The PDK used here is ASAP7 with modified .lib files: the timing, capacitance and power values were changed, while the .lef, .gds and wire RC files are unchanged. All results below are for the modified .lib, and differ from what the original PDK gives.

**src/rtl/smem_update_ctrl_pkg.sv**
```systemverilog
// Shared types and sizes for the screen-memory update controller.
// Optional SMEM_FAIR_EN selects round-robin port arbitration (see smem_port_arbiter).
package smem_pkg;

  localparam int NCHARS     = 4;
  localparam int SMEM_SIZE  = 1200;
  localparam int NCOLS      = 40;
  localparam int SMEM_ABITS = $clog2(SMEM_SIZE);
  localparam int CHAR_BITS  = $clog2(NCHARS);

  typedef enum logic [2:0] {
    IDLE,
    CLR_WR,
    SC_RD,
    SC_WR,
    FILL,
    DONE
  } engine_state_t;

  typedef enum logic {
    OP_CLEAR  = 1'b0,
    OP_SCROLL = 1'b1
  } op_t;

endpackage

```
**src/rtl/smem_update_ctrl_if.sv**
```systemverilog
// CPU write port, engine command/status and screen-memory port of smem_update_ctrl.
// master = environment side, slave = controller side.
interface smem_update_ctrl_if
  import smem_pkg::*;
#(
  parameter int ABITS = SMEM_ABITS,
  parameter int CBITS = CHAR_BITS
) ();

  logic             cpu_req;
  logic [ABITS-1:0] cpu_addr;
  logic [CBITS-1:0] cpu_wdata;
  logic             cpu_gnt;

  logic             cmd_valid;
  logic             cmd_op;
  logic [CBITS-1:0] cmd_fill;
  logic             cmd_ready;
  logic             busy;
  logic             done;

  logic [ABITS-1:0] mem_addr;
  logic             mem_we;
  logic [CBITS-1:0] mem_wdata;
  logic [CBITS-1:0] mem_rdata;

  modport master (
    output cpu_req, cpu_addr, cpu_wdata, cmd_valid, cmd_op, cmd_fill, mem_rdata,
    input  cpu_gnt, cmd_ready, busy, done, mem_addr, mem_we, mem_wdata
  );

  modport slave (
    input  cpu_req, cpu_addr, cpu_wdata, cmd_valid, cmd_op, cmd_fill, mem_rdata,
    output cpu_gnt, cmd_ready, busy, done, mem_addr, mem_we, mem_wdata
  );

endinterface

```
**src/rtl/smem_port_arbiter.sv**
```systemverilog
// Two-requester arbiter for the screen-memory port (CPU vs block engine).
// Default: CPU strict priority. With SMEM_FAIR_EN: engine wins the slot right after a CPU grant.
module smem_port_arbiter (
`ifdef SMEM_FAIR_EN
  input  logic clk,
  input  logic reset,
`endif
  input  logic cpu_req,
  input  logic eng_req,
  output logic cpu_gnt,
  output logic eng_gnt,
  output logic sel_cpu
);

`ifdef SMEM_FAIR_EN
  logic last_cpu;

  always_ff @(posedge clk) begin
    if (reset) last_cpu <= 1'b0;
    else       last_cpu <= cpu_gnt;
  end

  assign eng_gnt = eng_req & (~cpu_req | last_cpu);
`else
  assign eng_gnt = eng_req & ~cpu_req;
`endif

  assign cpu_gnt = cpu_req & ~eng_gnt;
  assign sel_cpu = cpu_gnt;

endmodule

```
**src/rtl/smem_update_ctrl.sv**
```systemverilog
// Screen-memory port owner: CPU stores arbitrated against a CLEAR/SCROLL block engine.
// Build option SMEM_FAIR_EN switches the port arbiter to round-robin.
//
// state  | meaning
// IDLE   | waiting for a command, cmd_ready=1
// CLR_WR | CLEAR: write fill to ptr
// SC_RD  | SCROLL: read ptr+ncols
// SC_WR  | SCROLL: write read data to ptr
// FILL   | SCROLL: write fill to the bottom row
// DONE   | command finished, done pulses next cycle
module smem_update_ctrl
  import smem_pkg::*;
#(
  parameter int Nchars    = NCHARS,
  parameter int smem_size = SMEM_SIZE,
  parameter int ncols     = NCOLS
) (
  input logic              clk,
  input logic              reset,
  smem_update_ctrl_if.slave bus
);

  localparam int ABITS = $clog2(smem_size);
  localparam int CBITS = $clog2(Nchars);
  localparam logic [ABITS-1:0] LAST_ADDR  = ABITS'(smem_size - 1);
  localparam logic [ABITS-1:0] SC_LAST    = ABITS'(smem_size - ncols - 1);
  localparam logic [ABITS-1:0] FILL_START = ABITS'(smem_size - ncols);
  localparam logic [ABITS-1:0] ROW_STEP   = ABITS'(ncols);
  localparam logic [ABITS-1:0] ONE        = ABITS'(1);

  engine_state_t    state, state_nx;
  logic [ABITS-1:0] ptr, ptr_nx;
  logic [CBITS-1:0] fill, hold;
  logic             rd_pend, done_q;
  logic             accept;
  logic             eng_req, eng_we, eng_gnt, cpu_gnt, sel_cpu;
  logic [ABITS-1:0] eng_addr;
  logic [CBITS-1:0] eng_wdata;

  assign accept = bus.cmd_valid && (state == IDLE);

  smem_port_arbiter u_arb (
`ifdef SMEM_FAIR_EN
    .clk     (clk),
    .reset   (reset),
`endif
    .cpu_req (bus.cpu_req & ~reset),
    .eng_req (eng_req & ~reset),
    .cpu_gnt (cpu_gnt),
    .eng_gnt (eng_gnt),
    .sel_cpu (sel_cpu)
  );

  always_ff @(posedge clk) begin
    if (reset) begin
      state   <= IDLE;
      ptr     <= '0;
      fill    <= '0;
      hold    <= '0;
      rd_pend <= 1'b0;
      done_q  <= 1'b0;
    end else begin
      state   <= state_nx;
      ptr     <= ptr_nx;
      rd_pend <= eng_gnt && (state == SC_RD);
      done_q  <= (state == DONE);
      if (rd_pend) hold <= bus.mem_rdata;
      if (accept)  fill <= bus.cmd_fill;
    end
  end

  always_comb begin
    state_nx  = state;
    ptr_nx    = ptr;
    eng_req   = 1'b0;
    eng_we    = 1'b0;
    eng_addr  = ptr;
    eng_wdata = fill;
    case (state)
      IDLE: begin
        if (accept) begin
          state_nx = (op_t'(bus.cmd_op) == OP_SCROLL) ? SC_RD : CLR_WR;
          ptr_nx   = '0;
        end
      end
      CLR_WR, FILL: begin
        eng_req = 1'b1;
        eng_we  = 1'b1;
        if (eng_gnt) begin
          if (ptr == LAST_ADDR) state_nx = DONE;
          else                  ptr_nx   = ptr + ONE;
        end
      end
      SC_RD: begin
        eng_req  = 1'b1;
        eng_addr = ptr + ROW_STEP;
        if (eng_gnt) state_nx = SC_WR;
      end
      SC_WR: begin
        eng_req   = 1'b1;
        eng_we    = 1'b1;
        // read data is only on mem_rdata in the cycle after the read; later the hold copy is used
        eng_wdata = rd_pend ? bus.mem_rdata : hold;
        if (eng_gnt) begin
          if (ptr == SC_LAST) begin
            ptr_nx   = FILL_START;
            state_nx = FILL;
          end else begin
            ptr_nx   = ptr + ONE;
            state_nx = SC_RD;
          end
        end
      end
      DONE:    state_nx = IDLE;
      default: state_nx = IDLE;
    endcase
  end

  always_comb begin
    bus.mem_we    = 1'b0;
    bus.mem_addr  = '0;
    bus.mem_wdata = '0;
    if (sel_cpu) begin
      bus.mem_we    = 1'b1;
      bus.mem_addr  = bus.cpu_addr;
      bus.mem_wdata = bus.cpu_wdata;
    end else if (eng_gnt) begin
      bus.mem_we    = eng_we;
      bus.mem_addr  = eng_addr;
      bus.mem_wdata = eng_wdata;
    end
  end

  assign bus.cpu_gnt   = cpu_gnt;
  assign bus.cmd_ready = (state == IDLE);
  assign bus.busy      = (state != IDLE);
  assign bus.done      = done_q;

endmodule

```
**src/flat_wrapper.sv**
```systemverilog
// flat-port wrapper written by rule: the top's interface ports become plain ports
module smem_update_ctrl_flat import smem_pkg::*;
#(
  parameter int Nchars    = NCHARS,
  parameter int smem_size = SMEM_SIZE,
  parameter int ncols     = NCOLS
)
  (clk, reset, bus_cpu_req, bus_cpu_addr, bus_cpu_wdata, bus_cmd_valid, bus_cmd_op, bus_cmd_fill, bus_mem_rdata, bus_cpu_gnt, bus_cmd_ready, bus_busy, bus_done, bus_mem_addr, bus_mem_we, bus_mem_wdata);
  smem_update_ctrl_if bus_i ();
  input logic clk;
  input logic reset;
  input wire logic [$bits(bus_i.cpu_req)-1:0] bus_cpu_req;
  input wire logic [$bits(bus_i.cpu_addr)-1:0] bus_cpu_addr;
  input wire logic [$bits(bus_i.cpu_wdata)-1:0] bus_cpu_wdata;
  input wire logic [$bits(bus_i.cmd_valid)-1:0] bus_cmd_valid;
  input wire logic [$bits(bus_i.cmd_op)-1:0] bus_cmd_op;
  input wire logic [$bits(bus_i.cmd_fill)-1:0] bus_cmd_fill;
  input wire logic [$bits(bus_i.mem_rdata)-1:0] bus_mem_rdata;
  output wire logic [$bits(bus_i.cpu_gnt)-1:0] bus_cpu_gnt;
  output wire logic [$bits(bus_i.cmd_ready)-1:0] bus_cmd_ready;
  output wire logic [$bits(bus_i.busy)-1:0] bus_busy;
  output wire logic [$bits(bus_i.done)-1:0] bus_done;
  output wire logic [$bits(bus_i.mem_addr)-1:0] bus_mem_addr;
  output wire logic [$bits(bus_i.mem_we)-1:0] bus_mem_we;
  output wire logic [$bits(bus_i.mem_wdata)-1:0] bus_mem_wdata;
  assign bus_i.cpu_req = bus_cpu_req;
  assign bus_i.cpu_addr = bus_cpu_addr;
  assign bus_i.cpu_wdata = bus_cpu_wdata;
  assign bus_i.cmd_valid = bus_cmd_valid;
  assign bus_i.cmd_op = bus_cmd_op;
  assign bus_i.cmd_fill = bus_cmd_fill;
  assign bus_i.mem_rdata = bus_mem_rdata;
  assign bus_cpu_gnt = bus_i.cpu_gnt;
  assign bus_cmd_ready = bus_i.cmd_ready;
  assign bus_busy = bus_i.busy;
  assign bus_done = bus_i.done;
  assign bus_mem_addr = bus_i.mem_addr;
  assign bus_mem_we = bus_i.mem_we;
  assign bus_mem_wdata = bus_i.mem_wdata;
  smem_update_ctrl #(.Nchars(Nchars), .smem_size(smem_size), .ncols(ncols)) u_core (.clk(clk), .reset(reset), .bus(bus_i));
endmodule
```
**config.mk**
```make
export PLATFORM = asap7
export DESIGN_NAME = smem_update_ctrl_flat
export DESIGN_NICKNAME = d
export VERILOG_FILES = /design/src/rtl/smem_update_ctrl_pkg.sv /design/src/rtl/smem_update_ctrl_if.sv /design/src/rtl/smem_port_arbiter.sv /design/src/rtl/smem_update_ctrl.sv /design/src/flat_wrapper.sv
export SDC_FILE = /design/constraint.sdc
export NUM_CORES = 1
export LEC_CHECK = 0
export BUFFER_PORTS_ARGS = -buffer_cell BUFx4_ASAP7_75t_R
export CORE_UTILIZATION = 59
export CORNER = TC
export DETAILED_ROUTE_END_ITERATION = 12
export PLACE_DENSITY = 0.93
export REMOVE_ABC_BUFFERS = 1
export SLEW_MARGIN = 20
export SYNTH_ARGS = -nofsm -noshare
export SYNTH_HDL_FRONTEND = slang
export SYNTH_HIERARCHICAL = 1
export SYNTH_MINIMUM_KEEP_SIZE = 0
export SYNTH_SLANG_ARGS = --single-unit
export TC_NLDM_LIB_FILES = /design/modified/asap7sc7p5t_AO_RVT_TT_nldm_211120.lib /design/modified/asap7sc7p5t_INVBUF_RVT_TT_nldm_220122.lib /design/modified/asap7sc7p5t_OA_RVT_TT_nldm_211120.lib /design/modified/asap7sc7p5t_SIMPLE_RVT_TT_nldm_211120.lib /design/modified/asap7sc7p5t_SEQ_RVT_TT_nldm_220123.lib
export TNS_END_PERCENT = 30
```
**constraint.sdc**
```tcl
# times in ps, capacitances in fF
create_clock -name clk -period 1271 [get_ports clk]
set_input_delay 127.1 -clock clk [delete_from_list [all_inputs] [get_ports clk]]
set_output_delay 127.1 -clock clk [all_outputs]
set_load 0.5 [all_outputs]
```
**asap7_excerpts/config.mk**
```make
# Some lines of asap7/config.mk
# A value set with ?= is a default, which the design's own settings replace.
export DONT_USE_CELLS          = *x1p*_ASAP7* *xp*_ASAP7*
export DONT_USE_CELLS          += SDF* ICG*
export MIN_ROUTING_LAYER       ?= M2
export MIN_CLK_ROUTING_LAYER   ?= M4
export MAX_ROUTING_LAYER       ?= M7
```
**asap7_excerpts/tech.lef**
```lef
# Some lines of asap7/lef/asap7_tech_1x_201209.lef
LAYER M2
  TYPE ROUTING ;
  DIRECTION HORIZONTAL ;
  WIDTH 0.018 ;
  PITCH 0.045 0.036 ;
END M2
LAYER M3
  TYPE ROUTING ;
  DIRECTION VERTICAL ;
  PITCH 0.036 ;
  WIDTH 0.018 ;
END M3
LAYER M4
  TYPE ROUTING ;
  DIRECTION HORIZONTAL ;
  PITCH 0.048 ;
  WIDTH 0.024 ;
END M4
LAYER M5
  TYPE ROUTING ;
  DIRECTION VERTICAL ;
  PITCH 0.048 ;
  WIDTH 0.024 ;
END M5
LAYER M6
  TYPE ROUTING ;
  DIRECTION HORIZONTAL ;
  PITCH 0.064 ;
  WIDTH 0.032 ;
END M6
LAYER M7
  TYPE ROUTING ;
  DIRECTION VERTICAL ;
  PITCH 0.064 ;
  WIDTH 0.032 ;
  TYPE ROUTING ;
  DIRECTION VERTICAL ;
END M7
# Some lines of asap7/lef/asap7sc7p5t_28_R_1x_220121a.lef
SITE asap7sc7p5t
  CLASS CORE ;
  SIZE 0.054 BY 0.270 ;
END asap7sc7p5t
```
**asap7_excerpts/setRC.tcl**
```tcl
# Some lines of asap7/setRC.tcl
# kohm/um and fF/um, for estimates until the routed wires are extracted.
set_layer_rc -layer M2 -resistance 4.62311E-02 -capacitance 1.84542E-01
set_layer_rc -layer M3 -resistance 3.63251E-02 -capacitance 1.53955E-01
set_layer_rc -layer M4 -resistance 2.03083E-02 -capacitance 1.89434E-01
set_layer_rc -layer M5 -resistance 1.93005E-02 -capacitance 1.71593E-01
set_layer_rc -layer M6 -resistance 1.18619E-02 -capacitance 1.76146E-01
set_layer_rc -layer M7 -resistance 1.25311E-02 -capacitance 1.47030E-01
set_wire_rc -signal -resistance 3.23151E-02 -capacitance 1.73323E-01
set_wire_rc -clock -resistance 5.13971E-02 -capacitance 1.44549E-01
```
**asap7_excerpts/modified/cells.lib**
```liberty
/* modified .lib: these are not the original PDK's values */
/* Excerpt of the modified library that the flow read. Cells: for some kinds of gate, the type with
   the most total area after synthesis of run 1. Some cells of the worst setup path after synthesis
   of run 1 are included. Delay tables are given for some arcs of that path, cut to the rows and
   columns near its slews and loads. Of an arc's conditions, only those that set its delay on the
   path are kept. Further tables are examples, with their first few index points only. Units and
   nominal conditions, the same in each file, are given once. Everything else is left out. */
/* /design/modified/asap7sc7p5t_AO_RVT_TT_nldm_211120.lib (modified) */
library (asap7sc7p5t_AO_RVT_TT_nldm_211120) {
  delay_model : table_lookup;
  capacitive_load_unit (1,ff);
  leakage_power_unit : "1pW";
  time_unit : "1ps";
  voltage_unit : "1V";
  input_threshold_pct_fall : 50;
  input_threshold_pct_rise : 50;
  nom_voltage : 0.7;
  output_threshold_pct_fall : 50;
  output_threshold_pct_rise : 50;
  slew_lower_threshold_pct_fall : 10;
  slew_lower_threshold_pct_rise : 10;
  slew_upper_threshold_pct_fall : 90;
  slew_upper_threshold_pct_rise : 90;
  lu_table_template (delay_template_7x7_x1) {
    variable_1 : input_net_transition;
    variable_2 : total_output_net_capacitance;
  }
  power_lut_template (power_template_7x7_x1) {
    variable_1 : input_transition_time;
    variable_2 : total_output_net_capacitance;
  }
  cell (AO21x1_ASAP7_75t_R) {
    area : 0.08748;
    leakage_power () {
      value : 80.0798;
    }
    pin (Y) {
      direction : output;
      function : "(A1 * A2) + (B)";
      max_capacitance : 46.08;
      timing () {
        related_pin : "B";
        timing_sense : positive_unate;
        timing_type : combinational;
        when : "(!A1 * A2)";
        cell_fall (delay_template_7x7_x1) {
          index_1 ("10, 20");
          index_2 ("0.72, 1.44");
          values ( \
            "27.7936, 31.6385", \
            "31.0179, 34.8372" \
          );
        }
      }
      internal_power () {
        related_pin : "B";
        when : "(!A1 * !A2)";
        rise_power (power_template_7x7_x1) {
          index_1 ("5, 10, 20");
          index_2 ("0.72, 1.44");
          values ( \
            "0.0838898, 0.0872546", \
            "0.080437, 0.0836117", \
            "0.0770539, 0.0797296" \
          );
        }
      }
    }
    pin (A1) {
      direction : input;
      capacitance : 0.550465;
    }
    pin (A2) {
      direction : input;
      capacitance : 0.56432;
    }
    pin (B) {
      direction : input;
      capacitance : 0.56503;
    }
  }
}
/* /design/modified/asap7sc7p5t_INVBUF_RVT_TT_nldm_220122.lib (modified) */
library (asap7sc7p5t_INVBUF_RVT_TT_nldm_211120) {
  lu_table_template (delay_template_7x7_x1) {
    variable_1 : input_net_transition;
    variable_2 : total_output_net_capacitance;
  }
  cell (BUFx2_ASAP7_75t_R) {
    area : 0.0729;
    leakage_power () {
      value : 122.783;
    }
    pin (Y) {
      direction : output;
      function : "A";
      max_capacitance : 92.16;
      timing () {
        related_pin : "A";
        timing_sense : positive_unate;
        timing_type : combinational;
        cell_fall (delay_template_7x7_x1) {
          index_1 ("5, 10, 20");
          index_2 ("5.76, 11.52");
          values ( \
            "22.4956, 30.6253", \
            "23.93, 32.0601", \
            "26.893, 35.1088" \
          );
        }
      }
    }
    pin (A) {
      direction : input;
      capacitance : 0.715934;
    }
  }
  cell (INVx1_ASAP7_75t_R) {
    area : 0.04374;
    leakage_power () {
      value : 26.091;
    }
    pin (Y) {
      direction : output;
      function : "!A";
      max_capacitance : 46.08;
      timing () {
        related_pin : "A";
        timing_sense : negative_unate;
        timing_type : combinational;
        cell_rise (delay_template_7x7_x1) {
          index_1 ("10, 20, 40, 80");
          index_2 ("2.88, 5.76");
          values ( \
            "23.7187, 39.3711", \
            "28.9955, 44.4668", \
            "38.6835, 54.7478", \
            "53.0748, 74.4179" \
          );
        }
      }
    }
    pin (A) {
      direction : input;
      capacitance : 0.632327;
    }
  }
  cell (INVx2_ASAP7_75t_R) {
    area : 0.05832;
    pin (Y) {
      direction : output;
      function : "!A";
      max_capacitance : 92.16;
      timing () {
        related_pin : "A";
        timing_sense : negative_unate;
        timing_type : combinational;
        cell_fall (delay_template_7x7_x1) {
          index_1 ("10, 20, 40, 80");
          index_2 ("1.44, 2.88, 5.76");
          values ( \
            "10.0143, 13.4799, 19.8776", \
            "13.1453, 17.779, 24.8062", \
            "17.2617, 23.6663, 33.1972", \
            "22.522, 31.3814, 44.7175" \
          );
        }
      }
    }
    pin (A) {
      direction : input;
      capacitance : 1.21667;
    }
  }
}
/* /design/modified/asap7sc7p5t_OA_RVT_TT_nldm_211120.lib (modified) */
library (asap7sc7p5t_OA_RVT_TT_nldm_211120) {
  lu_table_template (delay_template_7x7_x1) {
    variable_1 : input_net_transition;
    variable_2 : total_output_net_capacitance;
  }
  cell (OA211x2_ASAP7_75t_R) {
    area : 0.11664;
    leakage_power () {
      value : 120.419;
    }
    pin (Y) {
      direction : output;
      function : "(A1 * B * C) + (A2 * B * C)";
      max_capacitance : 92.16;
      timing () {
        related_pin : "C";
        timing_sense : positive_unate;
        timing_type : combinational;
        when : "(A1 * A2 * B)";
        cell_fall (delay_template_7x7_x1) {
          index_1 ("10, 20, 40, 80");
          index_2 ("1.44, 2.88");
          values ( \
            "44.4451, 49.1354", \
            "48.4196, 53.1048", \
            "57.2401, 61.9184", \
            "73.705, 78.4594" \
          );
        }
      }
    }
    pin (A1) {
      direction : input;
      capacitance : 0.649162;
    }
    pin (A2) {
      direction : input;
      capacitance : 0.687488;
    }
    pin (B) {
      direction : input;
      capacitance : 0.52377;
    }
    pin (C) {
      direction : input;
      capacitance : 0.537924;
    }
  }
}
/* /design/modified/asap7sc7p5t_SIMPLE_RVT_TT_nldm_211120.lib (modified) */
library (asap7sc7p5t_SIMPLE_RVT_TT_nldm_211120) {
  lu_table_template (delay_template_7x7_x1) {
    variable_1 : input_net_transition;
    variable_2 : total_output_net_capacitance;
  }
  power_lut_template (power_template_7x7_x1) {
    variable_1 : input_transition_time;
    variable_2 : total_output_net_capacitance;
  }
  cell (AND2x2_ASAP7_75t_R) {
    area : 0.08748;
    pin (Y) {
      direction : output;
      function : "(A * B)";
      max_capacitance : 92.16;
      timing () {
        related_pin : "B";
        timing_sense : positive_unate;
        timing_type : combinational;
        cell_rise (delay_template_7x7_x1) {
          index_1 ("40, 80");
          index_2 ("1.44, 2.88");
          values ( \
            "40.8598, 45.9927", \
            "50.2954, 55.4841" \
          );
        }
        cell_fall (delay_template_7x7_x1) {
          index_1 ("20, 40");
          index_2 ("2.88, 5.76");
          values ( \
            "38.4495, 45.8829", \
            "47.6438, 55.0543" \
          );
        }
      }
    }
    pin (A) {
      direction : input;
      capacitance : 0.584824;
    }
    pin (B) {
      direction : input;
      capacitance : 0.63685;
    }
  }
  cell (AND3x1_ASAP7_75t_R) {
    area : 0.08748;
    leakage_power () {
      value : 75.57;
    }
    pin (Y) {
      direction : output;
      function : "(A * B * C)";
      max_capacitance : 46.08;
    }
    pin (A) {
      direction : input;
      capacitance : 0.713604;
    }
    pin (B) {
      direction : input;
      capacitance : 0.669148;
    }
    pin (C) {
      direction : input;
      capacitance : 0.668271;
    }
  }
  cell (NAND2x1_ASAP7_75t_R) {
    area : 0.08748;
    leakage_power () {
      value : 46.5301;
    }
    pin (Y) {
      direction : output;
      function : "(!A) + (!B)";
      max_capacitance : 46.08;
      timing () {
        related_pin : "A";
        timing_sense : negative_unate;
        timing_type : combinational;
        cell_rise (delay_template_7x7_x1) {
          index_1 ("5, 10");
          index_2 ("0.72, 1.44");
          values ( \
            "14.7355, 18.9446", \
            "17.1713, 21.5187" \
          );
        }
      }
    }
    pin (A) {
      direction : input;
      capacitance : 0.950576;
    }
    pin (B) {
      direction : input;
      capacitance : 0.950718;
    }
  }
  cell (NOR2x1_ASAP7_75t_R) {
    area : 0.08748;
    leakage_power () {
      value : 45.1345;
    }
    pin (Y) {
      direction : output;
      function : "(!A * !B)";
      max_capacitance : 46.08;
      timing () {
        related_pin : "A";
        timing_sense : negative_unate;
        timing_type : combinational;
        cell_rise (delay_template_7x7_x1) {
          index_1 ("5, 10, 20");
          index_2 ("0.72, 1.44, 2.88");
          values ( \
            "11.5852, 15.0874, 21.9867", \
            "13.4621, 16.9919, 23.9271", \
            "16.4421, 20.3699, 27.3423" \
          );
        }
      }
    }
    pin (A) {
      direction : input;
      capacitance : 1.33181;
    }
    pin (B) {
      direction : input;
      capacitance : 1.35285;
    }
  }
  cell (OR3x1_ASAP7_75t_R) {
    area : 0.08748;
    leakage_power () {
      value : 79.0292;
    }
    pin (Y) {
      direction : output;
      function : "(A) + (B) + (C)";
      max_capacitance : 46.08;
      timing () {
        related_pin : "A";
        timing_sense : positive_unate;
        timing_type : combinational;
        cell_rise (delay_template_7x7_x1) {
          index_1 ("5, 10");
          index_2 ("0.72, 1.44");
          values ( \
            "15.1674, 18.6561", \
            "17.0777, 20.5598" \
          );
        }
      }
      internal_power () {
        related_pin : "C";
        rise_power (power_template_7x7_x1) {
          index_1 ("5, 10");
          index_2 ("0.72, 1.44, 2.88");
          values ( \
            "0.0859726, 0.0895696, 0.092673", \
            "0.0828028, 0.0863329, 0.0899995" \
          );
        }
      }
    }
    pin (A) {
      direction : input;
      capacitance : 0.774877;
    }
    pin (B) {
      direction : input;
      capacitance : 0.724511;
    }
    pin (C) {
      direction : input;
      capacitance : 0.724886;
    }
  }
  cell (XNOR2x2_ASAP7_75t_R) {
    area : 0.16038;
    leakage_power () {
      value : 160.845;
    }
    pin (Y) {
      direction : output;
      function : "(A * B) + (!A * !B)";
      max_capacitance : 92.16;
      timing () {
        related_pin : "A";
        timing_sense : positive_unate;
        timing_type : combinational;
        when : "B";
        cell_rise (delay_template_7x7_x1) {
          index_1 ("5, 10, 20");
          index_2 ("1.44, 2.88");
          values ( \
            "25.6957, 30.0322", \
            "27.0505, 31.3865", \
            "29.6885, 34.0101" \
          );
        }
      }
    }
    pin (A) {
      direction : input;
      capacitance : 1.29363;
    }
    pin (B) {
      direction : input;
      capacitance : 1.25066;
    }
  }
}
/* /design/modified/asap7sc7p5t_SEQ_RVT_TT_nldm_220123.lib (modified) */
library (asap7sc7p5t_SEQ_RVT_TT_nldm_220123) {
  lu_table_template (delay_template_7x7) {
    variable_1 : input_net_transition;
    variable_2 : total_output_net_capacitance;
  }
  power_lut_template (passive_power_template_7x1) {
    variable_1 : input_transition_time;
  }
  cell (DFFHQNx1_ASAP7_75t_R) {
    area : 0.2916;
    leakage_power () {
      value : 202.169;
    }
    pin (QN) {
      direction : output;
      function : "IQN";
      max_capacitance : 46.08;
      timing () {
        related_pin : "CLK";
        timing_sense : non_unate;
        timing_type : rising_edge;
        cell_rise (delay_template_7x7) {
          index_1 ("5, 10");
          index_2 ("0.72, 1.44, 2.88");
          values ( \
            "45.479, 50.2057, 57.9041", \
            "47.153, 51.885, 59.585" \
          );
        }
      }
    }
    pin (CLK) {
      direction : input;
      capacitance : 0.631399;
      internal_power () {
        when : "(!D * !QN)";
        fall_power (passive_power_template_7x1) {
          index_1 ("5, 10");
          values ( \
            "0.407424, 0.404988" \
          );
        }
      }
    }
    pin (D) {
      direction : input;
      capacitance : 0.743233;
    }
    ff (IQN,IQNN) {
      clocked_on : "CLK";
      next_state : "!D";
    }
  }
}
```
(results with the modified .lib)
Yosys cells after proc, flatten, opt, wreduce, memory -nomap -nowiden
Cells that the tools add are included.

word-level totals
  bits in registers = 20
  input bits = 22
  output and inout port bits = 18
  logic and storage cells = 63

operators by class
  add/subtract/negate cells = 2
  eq/ne operators = 13
  mux-type cells = 25
  bitwise gates (word level) = 7
  reduce and logical (&&, ||, !) cells = 10

operator list
  operator                 number
  $mux W11                 8
  $pmux W11 S3             1
  $eq A11 B11 Y1 const B   2
  $mux W3                  6
  $pmux W3 S4              1
  $add A11 B1 Y11 const B  1
  $add A11 B6 Y11 const B  1
  $mux W2                  5
  $ne A2 B1 Y1 const B     5
  $reduce_and A5 Y1        2
  $eq A3 B2 Y1 const B     2
  $eq A3 B3 Y1 const B     2
  $reduce_bool A3 Y1       2
  $and A1 B1 Y1            4
  $mux W1                  4
  $reduce_or A4 Y1         1
  $eq A3 B1 Y1 const B     1
  $logic_not A3 Y1         1
  $not A1 Y1               3
  $reduce_or A3 Y1         1
  $logic_and A1 B1 Y1      2
  $ne A2 B2 Y1 const B     1
  $reduce_or A2 Y1         1

Logic depth before layout (Yosys ltp)
Gate-level depths: netlist of run 1.

  depth after elaboration = 8
  mapped depth = 10
  depth with buffers taken out = 8

By module
Netlist of run 1, hierarchy kept.

modules (own cells, without submodules)
  module             instances  cells each  area an instance (µm²)  sequential area each (µm²)
  smem_update_ctrl   1          194         23.095                  5.832
  smem_port_arbiter  1          4           0.350                   0.000

Worst setup path before layout of run 1
OpenSTA, ideal clock, no wires.

  kind = input to output
  start = in reset
  end = out bus_mem_wdata[0]
  arrival = 438.5 ps
  required time = 1143.9 ps
  slack = 705.4 ps
  cell stages on the path = 9
  path buffers = 2
  path through = BUFx2 -> INVx1 -> AND2x2 -> INVx2 -> AND2x4 -> BUFx2 -> AND2x2 -> OA211x2 -> AO21x1

between the ends
  cells in the longest elaborated chain, start to end = 7
  elaborated cells between the ends (all ways) = 9
  those cells by class = mux: 2; bitwise: 7

RTL lines
  item                      RTL line                                        text
  from (decl)               flat_wrapper.sv:11                              input logic reset;
  $not A1 Y1 (*)            smem_update_ctrl.sv:47, smem_update_ctrl.sv:48
  $and A1 B1 Y1             smem_update_ctrl.sv:47                          .cpu_req (bus.cpu_req & ~reset),
  $not A1 Y1                smem_port_arbiter.sv:25                         assign eng_gnt = eng_req & ~cpu_req;
  $and A1 B1 Y1 (*)         smem_port_arbiter.sv:25
  named net u_core.eng_gnt  smem_update_ctrl.sv:36                          logic eng_req, eng_we, eng_gnt, cpu_gnt, sel_cpu;
  $not A1 Y1                smem_port_arbiter.sv:28                         assign cpu_gnt = cpu_req & ~eng_gnt;
  $and A1 B1 Y1             smem_port_arbiter.sv:28
  $mux W2 (*)               smem_update_ctrl.sv:123                         if (sel_cpu) begin
  to (decl)                 flat_wrapper.sv:25                              output wire logic [$bits(bus_i.mem_wdata)-1:0] bus_mem_wdata;

The timed path passes the listed nets; every way through them passes the cells marked *.

Final worst setup path of run 1
  start = reg u_core.state[1]
  end = out bus_mem_wdata[0]

between the ends
  cells in the longest elaborated chain, start to end = 8
  elaborated cells between the ends (all ways) = 13
  those cells by class = eq/ne: 4; mux: 4; bitwise: 4; reduce/logical: 1

RTL lines
  item                                  RTL line                 text
  from (decl)                           smem_update_ctrl.sv:31   engine_state_t state, state_nx;
  from (signal assigned)                smem_update_ctrl.sv:63   state <= state_nx;
  $eq A3 B1 Y1 (tied with other cells)  smem_update_ctrl.sv:79   case (state)
  $reduce_or A4 Y1 (no line) (*)        --
  $mux W1 (*)                           smem_update_ctrl.sv:79
  $and A1 B1 Y1 (*)                     smem_update_ctrl.sv:48   .eng_req (eng_req & ~reset),
  $and A1 B1 Y1 (*)                     smem_port_arbiter.sv:25
  named net u_core.eng_gnt              smem_update_ctrl.sv:36
  $not A1 Y1                            smem_port_arbiter.sv:28
  $and A1 B1 Y1                         smem_port_arbiter.sv:28
  $mux W2 (*)                           smem_update_ctrl.sv:123

Marked as above.

Use of the excerpt's cells after synthesis of run 1
cells by type
  cell                           number  area (µm²)
  DFFHQNx1                       20      5.832
  OR3x1                          17      1.487
  AO21x1                         14      1.225
  AND3x1                         12      1.050
  NAND2x1                        12      1.050
  OA211x2                        9       1.050
  INVx1                          22      0.962
  AND2x2                         10      0.875
  XNOR2x2                        5       0.802
  BUFx2                          10      0.729
  NOR2x1                         8       0.700
  INVx2                          2       0.117
  types not in the excerpt (23)  57      7.567
  total                          198     23.445

Cell delays on the worst setup path before layout of run 1
OpenSTA, ideal clock, no wires.

start of the path
  kind = input to output
  input arrival = 127.1 ps

arcs
  cell     pins    edges         input transition (ps)  load (fF)  cell delay (ps)  output arrival (ps)
  BUFx2    A to Y  fall to fall  0.0                    8.21       24.5             151.6
  INVx1    A to Y  fall to rise  26.6                   5.57       46.8             198.4
  AND2x2   B to Y  rise to rise  71.9                   2.65       52.7             251.1
  INVx2    A to Y  rise to fall  25.9                   1.19       13.5             264.6
  AND2x4   B to Y  fall to fall  14.0                   1.95       28.6             293.2
  BUFx2    A to Y  fall to fall  11.6                   6.44       25.4             318.6
  AND2x2   B to Y  fall to fall  21.7                   4.34       43.0             361.6
  OA211x2  C to Y  fall to fall  27.4                   0.57       48.8             410.4
  AO21x1   B to Y  fall to fall  14.5                   0.50       28.1             438.5

end of the path
  arrival = 438.5 ps
  required time = 1143.9 ps
  slack = 705.4 ps

(results with the modified .lib)
==> run metrics, run 1 <==
M2 wire length approximately 180 um; Post-CTS Setup Inserts 0; CTS max path bufs 2; Yosys reg bits 20; ys async rst share 0; DR WL/cell between 1.5 and 2 um; CP Cell Sequence NAND2x1 -> NOR2x1 -> OA21x2 -> AND2x4 -> AND2x2 -> OA211x2 -> AO21x1 -> BUFx4; Initial Util 0.603; Die H around 8.3 um; leakage ~20 nW; Final Hold Vio Count 0; R2R Path End u_core/ptr[8]; CP peak stage delay between 100 and 150 ps; post-CTS sizing 0; Tot Pwr 72.6 uW; slew margin rel. 0.509; # IOs 40; Warnings, synthesis 34; final core occ 0.720; CTS tree done; maximum vdd drop between 0.0005 and 0.0006 V; CP max stage cell DFFHQNx1; crit-path max FO 14; Setup violations, final 0; Worst Setup SP u_core/state[1]; highest clock rate between 1500 and 2000 MHz; Syn Inst Count ~200; Core Area roughly 39 um2; Tmin final 648 ps; CTS root buf BUFx2; final hold slack between 80 and 90 ps; Switch Pwr 36.0 uW; Least-Margin Pin Slew ~160 ps; crit path DAT approximately 520 ps; CP Data Required Time 1144 ps; most frequent cells in the layout 39 x BUFx4, 22 x INVx1, 20 x DFFHQNx1; number of fill cells between 150 and 200; PD cells 2590 mW/mm2; R2R depth 8; Worst Path Class, Setup flip-flop to primary output; Via density between 6 and 7; Reg power frac 0.311; Die Span X ~8.3 um; drt pass-1 iters 2; Synth Flop Type DFFHQNx1; hold buffers post-CTS 0; total grt overflow 0; crit end category primary output; Logic pwr share 0.557; commonest non-fill, non-tap cell in the layout BUFx4; DR vias 1871; sw frac 0.496; row cnt 23; Max Cap Violations 0; CTS Buf Count 3; Tcrit/Tclk final 0.510; Remaining DRCs 0; # nets final approximately 250; GRT Total Usage 0.0856; Setup TNS 0 ps; Port Buffers 39; dpl hpwl 361 um; Worst R2R Start u_core/state[1]; Startpoint Class flip-flop; n_diodes 0; worst skew pair latency about 44 ps; DIE AREA 68.9 um2; Worst Hold Class flip-flop to flip-flop; clk slew on worst S/H paths around 38 ps; post-route ant nets 0; htree depth 1; vias in the first global route ~1700; layout cell share with drive strength beyond 1 0.382; largest net degree at the start of global routing 18; WL M3 between 200 and 250 um; Clock power frac 0.133; drt total wl 457 um; RSZ-0062 raised after global routing no; area grow syn2layout 19.5%; Final Max Slew Viols 0; CTS sink cnt 20; first-pass GRT wire length approximately 770 um; Post-Syn Area per Cell 0.118 um2; end of the critical path bus_mem_wdata[0]; sequential area share after synthesis 0.249; Synth cell types 35; GPL Wtd Cong roughly 0.51; DR iter-0 viols 36; Final Skew around 4.7 ps; status finished clean; FF-to-FF setup slack between 700 and 800 ps; routed length on M4 51 um; Int Power approximately 37 uW; synthesized area 23.4 um2
metrics by stage:
step                instance area [um2]  instances  setup WS (ps)
finish                             28.0        274            623
global route                       28.0        274            604
CTS                                28.0        274            628
detailed placement                 27.7        270            639
global placement                   27.7        270            643
floorplan                          22.4        185            732
flip-flops by register name, indices dropped and copies added, names as in the netlist:
register	cells
u_core/ptr	11
u_core/state	3
u_core/bus.done	1
u_core/hold	2
u_core/rd_pend	1
u_core/fill	2
how the worst min path moves through the flow:
stage / start / endpoint / slack [ps] / cells past startpoint
2_1_floorplan: u_core/hold[1] / u_core/hold[1] / 78 / 2
3_3_place_gp: u_core/hold[1] / u_core/hold[1] / 81 / 2
3_5_place_dp: u_core/hold[1] / u_core/hold[1] / 82 / 2
4_1_cts: u_core/hold[1] / u_core/hold[1] / 81 / 2
5_1_grt: u_core/hold[1] / u_core/hold[1] / 84 / 2
6_report: u_core/hold[1] / u_core/hold[1] / 80 / 2
cell usage after synthesis, types with 2 or more instances:
cell,n,area [um2]
AND2x2,10,0.875
OR4x1,5,0.510
NAND2x1,12,1.05
BUFx3,2,0.175
OA21x2,4,0.408
OA211x2,9,1.05
AO21x1,14,1.22
OR2x2,4,0.350
INVx2,2,0.117
AND4x1,5,0.510
INVx1,22,0.962
OR5x1,3,0.350
XNOR2x2,5,0.802
BUFx2,10,0.729
AOI21x1,4,0.467
DFFHQNx1,20,5.83
AO22x1,5,0.656
OR3x1,17,1.49
OAI22x1,2,0.292
NOR2x1,8,0.700
AND3x1,12,1.05
OAI21x1,4,0.467
AO31x2,5,1.17
AO32x1,3,0.350
power groups by stage:
stage               logic (mW)  registers, mW  clock network [mW]
finish                  0.0404         0.0225             0.00964
global route            0.0421         0.0228              0.0103
CTS                     0.0403         0.0225             0.00966
detailed placement      0.0402         0.0231                   0
global placement        0.0398         0.0231                   0
floorplan               0.0318         0.0223                   0
per-layer routing:
metal	GRT usage	part of all wire	up-vias
M1	-	-	765
M2	0.193	0.40	971
M3	0.169	0.47	126
M4	0.0280	0.11	9
M5	0.0263	0.020	0
M6	0	0	0
M7	0	0	-
logic make-up (layout without fill, tap and decap cells):
group / count (synthesis) / after routing / share of synthesized area
AOI/OAI and AO/OA: 53 / 53 / 0.282
xor gates and xnor gates: 6 / 6 / 0.0410
buffers and inverters: 37 / 67 / 0.0896
DFF: 20 / 20 / 0.249
and+or+nand+nor: 82 / 82 / 0.339
cell type report:
type                            count  area [um2]  area share
Clock buffer                        3       0.219     0.00780
Inverter                           24        1.08      0.0385
Multi-Input combinational cell    141        15.5       0.554
Tap cell                           46        1.34      0.0479
Clock inverter                      1      0.0583     0.00208
Sequential cell                    20        5.83       0.208
Timing Repair Buffer               39        3.98       0.142
worst max-delay path: cells and delay by family, from the launching register on:
family,cells,cell delay (ps)
flip-flops,1,105
AO/OA/AOI/OAI,3,125
buffers and inverters,1,23
AND/OR/NAND/NOR,4,220
(Power assumes the default switching activity.)
==> inputs of run 2 (changes only) <==
ABC_AREA = 1   (was default)
CORE_UTILIZATION = 56   (was 59)
PLACE_DENSITY = 0.89   (was 0.93)
clock period = 640 ps   (was 1271 ps; I/O delays follow)
(results with the modified .lib)
==> run 2 against run 1 <==
Total power rose to 2.6 times the previous value. Synthesized cell count rose by 11%. Count of clock-buffer cells in the layout stayed put. Via count grew 6.9%. Flip-flop and latch count did not move. Non-clock buffer count did not move. Combinational power rose to 2.9 times the previous value. Worst setup slack got worse by 590 ps. Sequential share of layout area shrank 2.0 points. Critical endpoint is now bus_mem_addr[7].
==> run metrics, run 2 <==
crit end category primary output; clk slew on worst S/H paths between 30 and 40 ps; htree depth 1; vias in the first global route around 1800; highest clock rate between 1500 and 2000 MHz; largest net degree at the start of global routing 18; layout cell share with drive strength beyond 1 0.333; most common cell in the synthesized netlist NAND2x1; RSZ-0062 raised after global routing no; Syn Inst Count 219; CP peak stage delay roughly 86 ps; GPL Wtd Cong slightly below 0.5; sequential area share after synthesis 0.226; Via density roughly 6.6; GRT Total Usage 0.0792; PD cells just over 6000 mW/mm2; Compound-Gate Fraction of Synth Area 0.291; fraction of the mapped netlist area in adder cells 0; Port Buffers 39; CP max stage cell DFFHQNx1; Yosys reg bits 20; Tot Pwr around 190 uW; setup slack after layout approximately 37 ps; worst skew pair latency 45 ps; Synth area leaders DFFHQNx1 23%, NAND2x1 11%, NOR2x1 8.8%; leakage approximately 19 nW; drt pass-1 iters 3; multi-input logic area between 15 and 20 um2; Least-Margin Pin Slew 164 ps; simple-gate portion of the synthesized area 0.362; Die H just under 9 um; DR vias around 2000; post-route ant nets 0; total grt overflow 0; Tcrit/Tclk final 0.943; hold buffers post-CTS 0; slew margin rel. 0.488; crit path DAT ~540 ps; FF-to-FF setup slack around 140 ps; Core Area around 44 um2; n_diodes 0; synthesized area 25.8 um2; CP Cell Sequence NAND2x1 -> NOR2x2 -> OA21x2 -> INVx2 -> NOR2x2 -> INVx1 -> NOR2x1 -> OA21x2 -> AO22x1 -> BUFx4; biggest regs u_core/ptr (11), u_core/state (3); status finished clean; DR WL/cell about 1.6 um; commonest non-fill, non-tap cell in the layout BUFx4; Tmin final between 600 and 700 ps; Final Skew 4.55 ps; dpl hpwl a little under 400 um; first-pass GRT wire length between 700 and 800 um; CTS max path bufs 2; CTS Buf Count 3; Yosys top cell by area DFFHQNx1; commonest cells in the netlist 32 x NAND2x1, 26 x NOR2x1, 20 x DFFHQNx1, 17 x INVx1, 15 x AOI21x1; Synth top area share 0.226; Warnings, synthesis 34; DIE AREA a little under 80 um2; Final Max Slew Viols 0; Place WS roughly 100 ps; Final Hold Vio Count 0; Synth cell types 30; combinational family with the most area after synthesis simple AND/OR/NAND/NOR gates; Post-CTS Setup Inserts 0; number of fill cells roughly 260; Crit path max-delay family simple AND/OR/NAND/NOR gates; Worst Path Class, Setup flip-flop to primary output; Post-Syn Area per Cell about 0.12 um2; # IOs 40; crit-path max FO 13; number of flip-flops in the largest register 11; most frequent cells in the layout 39 x BUFx4, 32 x NAND2x1, 26 x NOR2x1; Setup violations, final 0; CTS tree done; row cnt 24; Max Cap Violations 0; xor-xnor portion of the synthesized cell area 0.0372; Worst Hold Class input port to flip-flop; Synth Flop Type DFFHQNx1; # nets final about 280; CP Data Required Time 576 ps; Remaining DRCs 0; Setup TNS 0 ps; DR iter-0 viols between 50 and 60; Reg with most FFs u_core/ptr; drt total wl slightly below 500 um; CTS sink cnt 20; area grow syn2layout 19.7%; Startpoint Class flip-flop; post-CTS sizing 0; Initial Util 0.591; CTS root buf BUFx2; maximum vdd drop 0.00204 V; Die Span X roughly 9 um; ys async rst share 0; crit path buf inv count 3; FF+latch area 5.83 um2
==> run 2: changes by cell type in the layout (fill, tap and decap cells not counted), sizes merged, moves of 7 or more <==
cell,change
AOI21,+11
AND2,-9
OR3,-11
AND3,-10
OAI21,+8
OA211,-7
NAND2,+25
NOR2,+21
==> run 2: stage by stage <==
step | instances | utilization | hold WS, ps | area (um2)
4_1_cts | 303 | 0.707 | 45.8 | 30.9
3_3_place_gp | 299 | 0.700 | 77.7 | 30.6
6_report | 303 | 0.707 | 46.6 | 30.9
5_1_grt | 303 | 0.707 | 46.5 | 30.9
2_1_floorplan | 212 | - | 61.0 | 25.2
3_5_place_dp | 299 | 0.700 | 78.1 | 30.6
==> run 2: logic make-up after synthesis <==
logic type	after synthesis
compound gates	66
xor+xnor	6
buf+inv	36
flops	20
simple gates	91
==> run 2: worst paths after layout <==
kind                        start         endpoint  depth (start not counted)
setup / recovery  u_core/state[0]  bus_mem_addr[7]                         10
hold / removal              reset  u_core/state[1]                          2
setup reg to reg  u_core/state[0]    u_core/ptr[0]                          9
hold reg to reg    u_core/hold[1]   u_core/hold[1]                          2
==> run 2: area by class of cell <==
type	count	share of cell area
sequential	20	0.189
inverter	29	0.0509
tap	48	0.0453
clock inverter	1	0.00283
multi-input combinational	163	0.577
timing repair buffer	39	0.129
clock buffer	3	0.00707
==> run 2: metal layers <==
metal | track usage | routed length [um] | vias up
M7 | 0 | 0 | -
M6 | 0 | 0 | 0
M5 | 0.0236 | 12 | 0
M4 | 0.0220 | 39 | 17
M3 | 0.153 | 236 | 110
M2 | 0.185 | 201 | 1070
M1 | - | - | 804
==> run 2: report_power, final <==
part | leakage (nW) | internal, mW | switching, mW
clock | 0.236 | 0.00493 | 0.0157
combinational | 15.4 | 0.0420 | 0.0770
sequential | 3.90 | 0.0348 | 0.0142
total | 19.5 | 0.0818 | 0.107
==> inputs of run 3 (changes only) <==
CORE_UTILIZATION = 60   (was 56)
PLACE_DENSITY = 0.94   (was 0.89)
SKIP_CTS_REPAIR_TIMING = 1   (was default)
SKIP_LAST_GASP = 1   (was default)
clock period = 740 ps   (was 640 ps; I/O delays follow)
(results with the modified .lib)
==> run 3 against run 2 <==
First-iteration DRC count down 56%. Worst setup slack better by 87 ps. Design area unchanged. Highest routed layer unchanged. Largest cell class unchanged. Critical path type unchanged. Clock power down 11%. Count of clock-buffer cells in the layout unchanged.
==> run metrics, run 3 (synthesis gave the netlist of run 2 again) <==
most frequent cells in the layout 39 x BUFx4, 32 x NAND2x1, 26 x NOR2x1; htree depth 1; maximum vdd drop around 0.0012 V; biggest regs u_core/ptr (11), u_core/state (3); final core occ 0.730; DR vias ~2000; Die Span X around 8.6 um; Initial Util 0.610; number of fill cells 240; clk slew on worst S/H paths 44 ps; Worst Hold Class input port to flip-flop; Worst Path Class, Setup flip-flop to primary output; CTS root buf BUFx2; Crit path max-delay family simple AND/OR/NAND/NOR gates; GRT Max-Usage Layer M2; Via density about 6.6; M3 Track Usage GR 0.177; Port Buffers 39; crit path buf inv count 3; Final Skew between 6 and 7 ps; GR Layer Usage M2 0.182; final hold slack 57.2 ps; RSZ-0062 raised after global routing no; CP max stage cell DFFHQNx1; drt total wl 480 um; Final Hold Vio Count 0; DR iter-0 viols 25; post-route ant nets 0; CP Cell Sequence NAND2x1 -> NOR2x2 -> OA21x2 -> INVx2 -> NOR2x2 -> INVx1 -> NOR2x1 -> OA21x2 -> AO22x1 -> BUFx4; CTS sink cnt 20; largest net degree at the start of global routing 18; Reg with most FFs u_core/ptr; Tmin final about 620 ps; n_diodes 0; drt pass-1 iters 4; area grow syn2layout 19.7%; commonest non-fill, non-tap cell in the layout BUFx4; Setup TNS 0 ps; Final Max Slew Viols 0; row cnt 24; # IOs 40; total grt overflow 0; status finished clean; Least-Margin Pin Slew 165 ps; CP Data Required Time approximately 670 ps; Remaining DRCs 0; crit end category primary output; leakage a little under 20 nW; worst skew pair latency approximately 46 ps; slew margin rel. 0.486; multi-input logic area ~18 um2; highest clock rate 1620 MHz; first-pass GRT wire length about 830 um; layout cell share with drive strength beyond 1 0.333; Setup violations, final 0; crit-path max FO 13; GPL Wtd Cong 0.508; GRT Total Usage 0.0842; vias in the first global route between 1500 and 2000; Max Cap Violations 0; CTS max path bufs 2; Core Area 42.3 um2; FF+latch area 5.83 um2; dpl hpwl a little under 400 um; DR WL/cell between 1.5 and 2 um; DIE AREA about 73 um2; GR Layer Usage M4 0.0214; Tot Pwr between 150 and 200 uW; Tcrit/Tclk final 0.833; CTS Buf Count 3; CP peak stage delay between 80 and 90 ps; crit path DAT ~540 ps; CTS tree done; Die H approximately 8.6 um; number of flip-flops in the largest register 11; # nets final between 200 and 300; PD cells 5290 mW/mm2; Startpoint Class flip-flop
==> run 3: routing by layer <==
layer	share of wire	routed length, um
M2	0.38	183
M3	0.51	246
M4	0.071	34
M5	0.033	16
M6	0	0
M7	0	0
==> run 3: power breakdown <==
group	switching (mW)	total [mW]	internal [mW]
registers	0.0124	0.0425	0.0301
logic	0.0663	0.103	0.0363
clock network	0.0140	0.0183	0.00427
total	0.0927	0.163	0.0707
==> run 3: final cells by class <==
type,count,area share
Multi-Input combinational cell,163,0.577
Sequential cell,20,0.189
Timing Repair Buffer,39,0.129
Inverter,29,0.0509
Tap cell,48,0.0453
Clock buffer,3,0.00707
Clock inverter,1,0.00283
==> run 3: stage by stage <==
stage	setup WS, ps	cells	instance area [um2]
5_1_grt	105	303	30.9
6_report	124	303	30.9
2_1_floorplan	249	212	25.2
3_5_place_dp	177	299	30.6
3_3_place_gp	188	299	30.6
4_1_cts	128	303	30.9
==> run 3: path summary, 6_finish.rpt <==
check	slack (ps)	cells after the start	endpoint	startpoint
worst min register to register	76	2	u_core/hold[1]	u_core/hold[1]
worst min-delay path	57	2	u_core/ptr[3]	reset
worst max-delay path	124	10	bus_mem_addr[8]	u_core/state[0]
worst max register to register	246	9	u_core/ptr[0]	u_core/state[0]
